## config.mk

```make
export PLATFORM = asap7
export DESIGN_NAME = bit_serializer_flat
export DESIGN_NICKNAME = d
export VERILOG_FILES = /design/src/rtl/bit_serializer_if.sv /design/src/rtl/bit_serializer.sv /design/src/flat_wrapper.sv
export SDC_FILE = /design/constraint.sdc
export NUM_CORES = 1
export LEC_CHECK = 0
export BUFFER_PORTS_ARGS = -buffer_cell BUFx3_ASAP7_75t_R
export CORE_ASPECT_RATIO = 0.8
export CORE_MARGIN = 2
export CORE_UTILIZATION = 32
export CORNER = BC
export CTS_BUF_LIST = BUFx4_ASAP7_75t_R
export CTS_CLUSTER_DIAMETER = 5
export DETAILED_ROUTE_END_ITERATION = 16
export PLACE_DENSITY = 0.59
export SLEW_MARGIN = 20
export SYNTH_ARGS = -nofsm -noshare
export SYNTH_HDL_FRONTEND = slang
export SYNTH_SLANG_ARGS = --single-unit
```

## constraint.sdc

```tcl
# times in ps, capacitances in fF
create_clock -name clk -period 170 [get_ports clk]
set_input_delay 34 -clock clk [delete_from_list [all_inputs] [get_ports clk]]
set_output_delay 34 -clock clk [all_outputs]
set_load 5 [all_outputs]
```

## src/rtl/bit_serializer_if.sv

```systemverilog
// Parallel-load handshake between an upstream word source and bit_serializer.
// A word transfers on a rising edge where load_valid and load_ready are both high.
interface bit_serializer_if #(
  parameter int WIDTH = 8
);
  logic [WIDTH-1:0] load_data;
  logic             load_valid;
  logic             load_ready;

  modport master (output load_data, output load_valid, input load_ready);
  modport slave  (input load_data, input load_valid, output load_ready);
endinterface

```

## src/rtl/bit_serializer.sv

```systemverilog
// Parallel-to-serial shifter with a one-word hold register, so back-to-back words
// stream without gaps. Define BIT_SERIALIZER_PARITY_EN to append an even-parity bit per word.
//
// Handshake: load_ready comes only from registered state (hold register empty) and
// never looks at load_valid. The upstream keeps load_valid and load_data stable until
// it sees load_ready high on a rising edge. A word offered while load_ready is low is
// not captured.
module bit_serializer #(
  parameter int WIDTH     = 8,
  parameter bit MSB_FIRST = 1'b1,
  parameter bit IDLE_BIT  = 1'b0
) (
  input  logic             clk,
  input  logic             reset,
  bit_serializer_if.slave  load,
  output logic             x,
  output logic             x_valid,
  output logic             busy,
  output logic [1:0]       dbg_state
);

  localparam int CW = $clog2(WIDTH + 1);

  typedef enum logic [1:0] {
    S_IDLE   = 2'd0,
    S_SHIFT  = 2'd1
`ifdef BIT_SERIALIZER_PARITY_EN
    ,
    S_PARITY = 2'd2
`endif
  } state_t;

  state_t           state_q, state_d;
  logic [WIDTH-1:0] shift_q, shift_d;
  logic [WIDTH-1:0] hold_q, hold_d;
  logic             hold_full_q, hold_full_d;
  logic [CW-1:0]    cnt_q, cnt_d;
  logic             x_q, x_d;
  logic             x_valid_q, x_valid_d;
`ifdef BIT_SERIALIZER_PARITY_EN
  logic             parity_q, parity_d;
`endif

  logic             take;
  logic             finish;
  logic             start;
  logic [WIDTH-1:0] start_word;

  assign load.load_ready = ~hold_full_q;
  assign take            = load.load_valid & ~hold_full_q;

  always_comb begin
    state_d     = state_q;
    shift_d     = shift_q;
    hold_d      = hold_q;
    hold_full_d = hold_full_q;
    cnt_d       = cnt_q;
    x_d         = x_q;
    x_valid_d   = x_valid_q;
`ifdef BIT_SERIALIZER_PARITY_EN
    parity_d    = parity_q;
`endif
    finish      = 1'b0;
    start       = 1'b0;
    start_word  = '0;

    // cnt_q counts data bits still to come after the one currently on x.
    case (state_q)
      S_IDLE: begin
        if (take) begin
          start      = 1'b1;
          start_word = load.load_data;
        end
      end
      S_SHIFT: begin
        if (cnt_q != '0) begin
          cnt_d = cnt_q - CW'(1);
          if (MSB_FIRST) begin
            x_d     = shift_q[WIDTH-1];
            shift_d = shift_q << 1;
          end else begin
            x_d     = shift_q[0];
            shift_d = shift_q >> 1;
          end
        end else begin
`ifdef BIT_SERIALIZER_PARITY_EN
          x_d     = parity_q;
          state_d = S_PARITY;
`else
          finish  = 1'b1;
`endif
        end
      end
`ifdef BIT_SERIALIZER_PARITY_EN
      S_PARITY: begin
        finish = 1'b1;
      end
`endif
      default: begin
        state_d = S_IDLE;
      end
    endcase

    // At the end of a frame the next word comes from the hold register first, then
    // straight from the bus, so consecutive frames abut.
    if (finish) begin
      if (hold_full_q) begin
        start       = 1'b1;
        start_word  = hold_q;
        hold_full_d = 1'b0;
      end else if (take) begin
        start      = 1'b1;
        start_word = load.load_data;
      end else begin
        state_d   = S_IDLE;
        x_d       = IDLE_BIT;
        x_valid_d = 1'b0;
      end
    end else if (take && (state_q != S_IDLE)) begin
      hold_d      = load.load_data;
      hold_full_d = 1'b1;
    end

    if (start) begin
      state_d   = S_SHIFT;
      x_valid_d = 1'b1;
      cnt_d     = CW'(WIDTH - 1);
`ifdef BIT_SERIALIZER_PARITY_EN
      parity_d  = ^start_word;
`endif
      if (MSB_FIRST) begin
        x_d     = start_word[WIDTH-1];
        shift_d = start_word << 1;
      end else begin
        x_d     = start_word[0];
        shift_d = start_word >> 1;
      end
    end
  end

  always_ff @(posedge clk or negedge reset) begin
    if (!reset) begin
      state_q     <= S_IDLE;
      shift_q     <= '0;
      hold_q      <= '0;
      hold_full_q <= 1'b0;
      cnt_q       <= '0;
      x_q         <= IDLE_BIT;
      x_valid_q   <= 1'b0;
`ifdef BIT_SERIALIZER_PARITY_EN
      parity_q    <= 1'b0;
`endif
    end else begin
      state_q     <= state_d;
      shift_q     <= shift_d;
      hold_q      <= hold_d;
      hold_full_q <= hold_full_d;
      cnt_q       <= cnt_d;
      x_q         <= x_d;
      x_valid_q   <= x_valid_d;
`ifdef BIT_SERIALIZER_PARITY_EN
      parity_q    <= parity_d;
`endif
    end
  end

  assign x         = x_q;
  assign x_valid   = x_valid_q;
  assign busy      = (state_q != S_IDLE) | hold_full_q;
  assign dbg_state = state_q;

endmodule

```

## src/flat_wrapper.sv

```systemverilog
// flat-port wrapper written by rule: the top's interface ports become plain ports
module bit_serializer_flat 
#(
  parameter int WIDTH     = 8,
  parameter bit MSB_FIRST = 1'b1,
  parameter bit IDLE_BIT  = 1'b0
)
  (clk, reset, x, x_valid, busy, dbg_state, load_load_data, load_load_valid, load_load_ready);
  bit_serializer_if #(.WIDTH(WIDTH)) load_i ();
  input  logic clk;
  input  logic reset;
  output logic x;
  output logic x_valid;
  output logic busy;
  output logic [1:0] dbg_state;
  input wire logic [$bits(load_i.load_data)-1:0] load_load_data;
  input wire logic [$bits(load_i.load_valid)-1:0] load_load_valid;
  output wire logic [$bits(load_i.load_ready)-1:0] load_load_ready;
  assign load_i.load_data = load_load_data;
  assign load_i.load_valid = load_load_valid;
  assign load_load_ready = load_i.load_ready;
  bit_serializer #(.WIDTH(WIDTH), .MSB_FIRST(MSB_FIRST), .IDLE_BIT(IDLE_BIT)) u_core (.clk(clk), .reset(reset), .load(load_i), .x(x), .x_valid(x_valid), .busy(busy), .dbg_state(dbg_state));
endmodule
```

==> results of run 1 <==
cells by family after synthesis:
group,synth area share
xor gates and xnor gates,0.01773
and+or+nand+nor,0.1813
other,0.004835
DFF,0.4819
buffers and inverters,0.09911
AOI/OAI and AO/OA,0.2151
worst max-delay path by stage:
stage          cells past startpoint                           end  slack, ps                            from
2_1_floorplan                      6  u_core.hold_q[1]$_DFFE_PN0P_         -8  u_core.hold_full_q$_DFFE_PN0P_
4_1_cts                            3                  dbg_state[0]          1   u_core.dbg_state[0]$_DFF_PN0_
3_3_place_gp                       4   u_core.cnt_q[3]$_DFFE_PN0P_          7     u_core.cnt_q[1]$_DFFE_PN0P_
5_1_grt                            6  u_core.hold_q[3]$_DFFE_PN0P_       -0.3     u_core.cnt_q[1]$_DFFE_PN0P_
6_report                           6  u_core.hold_q[7]$_DFFE_PN0P_          3     u_core.cnt_q[1]$_DFFE_PN0P_
3_5_place_dp                       4   u_core.cnt_q[3]$_DFFE_PN0P_          6     u_core.cnt_q[1]$_DFFE_PN0P_
critical path, stage by stage, from the launching register on:
cell and delay (ps):
DFFASRHQNx1 47, AND4x2 21, BUFx3 16, OR3x1 24, BUFx6f 18, NAND2x1 9, OA21x2 17
cell usage in the layout (no fill, tap or decap), types with 2 or more instances in the layout:
cell / Yosys / layout
INVx1: 19 / 18
OR2x2: 2 / 2
OAI21x1: 3 / 3
NAND2x1: 21 / 19
OA21x2: 9 / 9
DFFASRHQNx1: 23 / 23
AO32x1: 12 / 12
BUFx6f: 2 / 5
OR3x1: 4 / 4
AO21x1: 5 / 5
TIEHIx1: 1 / 23
NAND2x2: 0 / 2
AND3x1: 4 / 4
BUFx3: 3 / 29
NOR2x1: 3 / 3
XNOR2x2: 2 / 2
BUFx4: 0 / 4
BUFx2: 4 / 2
AOI21x1: 2 / 2
synth_stat cells:
master / number
AND2x2: 1
AND3x1: 4
AND4x2: 1
AO21x1: 5
AO32x1: 12
AO33x2: 1
AOI21x1: 2
BUFx2: 4
BUFx3: 3
BUFx4f: 1
BUFx6f: 2
DFFASRHQNx1: 23
INVx1: 19
NAND2x1: 21
NOR2x1: 3
OA211x2: 1
OA21x2: 9
OA22x2: 1
OA33x2: 1
OAI21x1: 3
OR2x2: 2
OR3x1: 4
OR4x1: 1
TIEHIx1: 1
TIELOx1: 1
XNOR2x2: 2
metal layers:
metal / routed length, um / vias to the layer above / part of all wire
M3: 158 / 70 / 0.42
M6: 0 / 0 / 0
M2: 164 / 744 / 0.44
M5: 13 / 0 / 0.035
M1: - / 511 / -
M4: 38 / 9 / 0.10
M7: 0 / - / 0
registers in the layout, summed over array words and instances, names as in the netlist:
register,cells
u_core.hold_q,8
u_core.dbg_state,1
u_core.x,1
u_core.shift_q,7
u_core.cnt_q,4
u_core.x_valid,1
u_core.hold_full_q,1
power by group:
group          internal (W)  total [W]  switching (W)
logic              0.000407   0.000760       0.000353
clock network     0.0000565   0.000120      0.0000631
registers          0.000350   0.000420      0.0000694
total              0.000814    0.00130       0.000486
layout make-up:
| class | instances | area (um2) |
|---|---|---|
| tie cells | 24 | 1.050 |
| fillers | 270 | 30.44 |
| well taps | 48 | 1.400 |
| multi-input cells | 74 | 7.611 |
| repair buffers | 36 | 3.412 |
| inverters | 19 | 0.8456 |
| clock buffers | 4 | 0.4082 |
| flip-flops and latches | 23 | 8.719 |
metrics by stage:
stage	power, W	instance area, um2	setup TNS (ps)
2_1_floorplan	0.0009969	19.20	-16.53
3_3_place_gp	0.001122	22.15	0
3_5_place_dp	0.001129	22.15	0
4_1_cts	0.001271	22.98	0
5_1_grt	0.001349	23.44	-0.2712
6_report	0.001300	23.44	0
what timing repair did:
| item | 4_1_cts | 5_1_grt |
|---|---|---|
| hold buffers | 1 | 0 |
| pin swaps | 1 | 2 |
| endpoints found under the hold margin | 23 | 0 |
| setup endpoints to repair | 3 | 4 |
| resized for setup | 5 | 2 |
| setup buffers | 2 | 3 |
| gates cloned | 0 | 1 |
==> run metrics, run 1 <==
status finished clean; Ys Warns 1; Post-layout nets 192; M2 Resource Use GR 0.08387; CTS tree done; CTS buffer count 3; Die Ht roughly 11 um; Clk pin slew, worst setup/hold paths slightly below 20 ps; H-tree depth 1; Cells after Synth ~130; drt pass-1 iters 3; Syn Std Cell Area 18.09 um2; Synth area leader DFFASRHQNx1; reg2reg setup slack 3 ps; critical path peak fanout 8; part of the Yosys area used for sequential elements 0.4819; antenna cell count 0; post-route ant nets 0; Hold Crit Start load_load_data[5]; largest net degree at the start of global routing 24; Syn-to-layout area delta 29.57%; first-pass GRT wire length 589 um; M3 Use GR 0.05798; DR iter-0 viols 32; MaxCap Viol Count 0; Worst VDD drop ~8800 uV; Final Max Tran Viols 0; synth top area cells DFFASRHQNx1, NAND2x1, AO32x1, OA21x2, INVx1; gpl congestion about 0.55; Die ar. between 100 and 150 um2; R2R Path Start u_core.cnt_q[1]$_DFFE_PN0P_; number of input and output port buffers inserted 15; Distinct cells, synth 26; site row count 24; most used routing layer M2; syn avg cell area 0.1414 um2; starting density of the core 0.3358; drt total wl roughly 380 um; post-synthesis register bit count 23; Final Non-Filler Cells between 200 and 250; vias in the first global route 1,227; Critical Path AT 195 ps; Overall Global Routing Usage 0.03488; # clock sinks 23; worst reg2reg path depth 6; CP startpoint kind flop; # setup viols final 0; Setup CP Type flop to flop; HPWL after detailed placement roughly 280 um; dpl ws 5.844 ps; DR WL/cell roughly 1.6 um; GRT Residual Overflow 0; Leak 12.71 nW; worst hold path endpoint u_core.hold_q[5]$_DFFE_PN0P_; fin crit period 167.2 ps; utilization after layout 0.4351; fin crit share 0.9834; skew final 2.542 ps; dpl cells 217; layout cell share with drive strength beyond 1 0.3444; clock tree buffer depth 2; Hold WC Path Type input pin to flop; crit path capture type flop; Cell Pwr Density 55,440 nW/um2; via/cell ratio 5.851; area of the core 53.89 um2; worst slew pin tran around 56 ps; DRC errors left 0; Final WS setup between 2 and 3 ps; I/O Pins 17; die width 12.41 um; Max Fclk roughly 6000 MHz; Worst-Skew Late Latency around 40 ps; clk root buf BUFx4; Hold Path Cell Cnt 2; Slew HR 0.8247; Req. time, crit path about 200 ps; Hold Fails Final Rpt 0; WHS 5.998 ps; Via Count between 1,000 and 1,500; r2r endpoint u_core.hold_q[7]$_DFFE_PN0P_; share of the synthesized area in the top cell type 0.4819; RSZ-0062 raised after global routing true; M4 Use GR 0.01763
No activity file was read; power rests on OpenSTA's default activity.
==> run 2: changes to the inputs <==
--- a/config.mk
+++ b/config.mk
@@ -14,6 +14,7 @@
 export CTS_CLUSTER_DIAMETER = 5
 export DETAILED_ROUTE_END_ITERATION = 16
 export PLACE_DENSITY = 0.59
+export REMOVE_ABC_BUFFERS = 1
 export SLEW_MARGIN = 20
 export SYNTH_ARGS = -nofsm -noshare
 export SYNTH_HDL_FRONTEND = slang
==> run 2 against run 1 <==
Non-clock buffer count fell by 1; flip-flop and latch count did not move; sequential power hardly changed; routed wire length decreased by 4.5%; die area is the same; combinational power down 2%; final area decreased by 0.93%; clock-buffer cell count stayed put; clock power barely moved; cell count down 0.44%; highest routed layer unchanged.
==> run metrics, run 2 (synthesis results as in run 1) <==
number of input and output port buffers inserted 15 (unchanged); Regs by FF count u_core.hold_q x8, u_core.shift_q x7, u_core.cnt_q x4 (unchanged); via/cell ratio 5.806 (was 5.851); Slew HR 0.8247 (about the same); Gate power share 0.582 (was 0.585); Final Max Tran Viols 0 (unchanged); Switching Share 0.3708 (was 0.3738); die width 12.41 um (unchanged); I/O Pins 17 (unchanged); Via Count 1,318 (was 1,334); Worst-Skew Late Latency 39 ps (was 41 ps); Critical Path AT 133 ps (was 195 ps); Hold WC Path Type input pin to flop (unchanged); worst slew pin tran 56.09 ps (about the same); drt total wl 358 um (was 375 um); Psw 0.0004741 W (was 0.0004859 W); DR WL/cell 1.577 um (was 1.645 um); Overall Global Routing Usage 0.03377 (was 0.03488); CTS tree done (unchanged); vias in the first global route 1,226 (was 1,227); number of flip-flops under the largest register name 8 (unchanged); # setup viols final 0 (unchanged); CP startpoint kind flop (unchanged); CTS buffer count 3 (unchanged); RSZ-0062 raised after global routing false (was true); Post-layout nets 191 (was 192); skew final 1.925 ps (was 2.542 ps); Req. time, crit path 136 ps (was 198 ps); Int Power 0.0008046 W (was 0.0008140 W); first-pass GRT wire length 584 um (was 589 um); Cell Pwr Density 55,050 nW/um2 (was 55,440 nW/um2); Biggest register u_core.hold_q (unchanged); design area 23.23 um2 (was 23.44 um2); GRT Residual Overflow 0 (unchanged); critical path peak fanout 4 (was 8); site row count 24 (unchanged); leading cell type in the layout, fill and taps excluded BUFx3 (unchanged); Hold Fails Final Rpt 0 (unchanged); Die Ht 10.73 um (unchanged); Setup CP Type flop to output pin (was flop to flop); Die ar. 133.1 um2 (unchanged); MaxCap Viol Count 0 (unchanged); clock share of power 0.092 (about the same); post-route ant nets 0 (unchanged); Placement Cell Area 21.97 um2 (was 22.15 um2); fin crit share 0.9801 (was 0.9834); Clk pin slew, worst setup/hold paths 18 ps (was 19 ps); Worst VDD drop 8554 uV (was 8779 uV); clock tree buffer depth 2 (unchanged); status finished clean (unchanged); most frequent cells in the layout BUFx3, DFFASRHQNx1, TIEHIx1, NAND2x1, INVx1 (unchanged); HPWL after detailed placement 275.3 um (was 278.4 um); crit path capture type output pin (was flop); largest net degree at the start of global routing 24 (unchanged); Max Fclk 6002 MHz (was 5982 MHz); Post-Route Setup TNS 0 ps (unchanged); area of the core 53.89 um2 (unchanged); Leak 12.32 nW (was 12.71 nW); layout cell share with drive strength beyond 1 0.3296 (was 0.3444); DRC errors left 0 (unchanged); H-tree depth 1 (unchanged); antenna cell count 0 (unchanged); starting density of the core 0.3358 (unchanged); sequential share of power 0.327 (was 0.323); clk root buf BUFx4 (unchanged); # clock sinks 23 (unchanged); Syn-to-layout area delta 28.36% (was 29.57%); drt pass-1 iters 2 (was 3); gpl congestion 0.5525 (was 0.5514); fin crit period 166.6 ps (was 167.2 ps); DR iter-0 viols 23 (was 32)
run 2: area by class of cell:
type | count | area, um2
well taps | 48 | 1.400
clock buffers | 4 | 0.4082
multi-input cells | 74 | 7.582
inverters | 19 | 0.8456
tie cells | 24 | 1.050
flip-flops and latches | 23 | 8.719
fillers | 292 | 30.66
repair buffers | 35 | 3.222
run 2: path summary, 6_finish.rpt:
kind / startpoint / slack, ps / depth (start not counted) / end
max reg2reg: u_core.cnt_q[0]$_DFFE_PN0P_ / 4 / 5 / u_core.shift_q[6]$_DFFE_PN0P_
min reg2reg: u_core.x_valid$_DFFE_PN0P_ / 44 / 1 / u_core.x_valid$_DFFE_PN0P_
max in group asynchronous: reset / 147 / 2 / u_core.cnt_q[3]$_DFFE_PN0P_
min in group asynchronous: reset / 7 / 2 / u_core.hold_q[1]$_DFFE_PN0P_
min: load_load_data[6] / 7 / 2 / u_core.hold_q[6]$_DFFE_PN0P_
max: u_core.dbg_state[0]$_DFF_PN0_ / 3 / 3 / busy
run 2: per-stage QoR:
step	util	total power (W)	cells	setup WS [ps]	hold WS, ps
finish	0.4310	0.001279	227	3.384	6.670
global route	0.4310	0.001327	227	0.1222	5.771
CTS	0.4234	0.001254	224	0.5636	6.024
detailed placement	0.4077	0.001116	215	2.918	39.53
global placement	0.4077	0.001109	215	7.506	39.54
floorplan	-	0.0009455	140	-38.72	17.10
run 2: timing repair:
| item | in CTS | in global routing |
|---|---|---|
| endpoints found under the hold margin | 23 | 0 |
| pin swaps | 0 | 1 |
| setup endpoints to repair | 3 | 3 |
| gates resized for setup | 1 | 3 |
| hold buffers | 1 | 0 |
| setup buffers | 4 | 3 |
run 2: metal layers:
metal | up-vias | wire length (um) | GRT usage
M1 | 509 | - | -
M2 | 728 | 146 | 0.07582
M3 | 69 | 169 | 0.06523
M4 | 12 | 28 | 0.01003
M5 | 0 | 14 | 0.01324
M6 | 0 | 0 | 0
M7 | - | 0 | 0
run 2: power groups by stage:
| stage | clock (W) | sequential (W) | combinational [W] |
|---|---|---|---|
| 6_report | 0.000117 | 0.000418 | 0.000744 |
| 5_1_grt | 0.000126 | 0.000423 | 0.000778 |
| 4_1_cts | 0.000121 | 0.000418 | 0.000716 |
| 3_5_place_dp | 0 | 0.000434 | 0.000682 |
| 3_3_place_gp | 0 | 0.000433 | 0.000676 |
| 2_1_floorplan | 0 | 0.000456 | 0.000489 |
run 2: worst max-delay path: stages (launching register included):
cell and delay (ps):
DFFASRHQNx1 47, BUFx3 20, NAND2x1 8, BUFx3 17
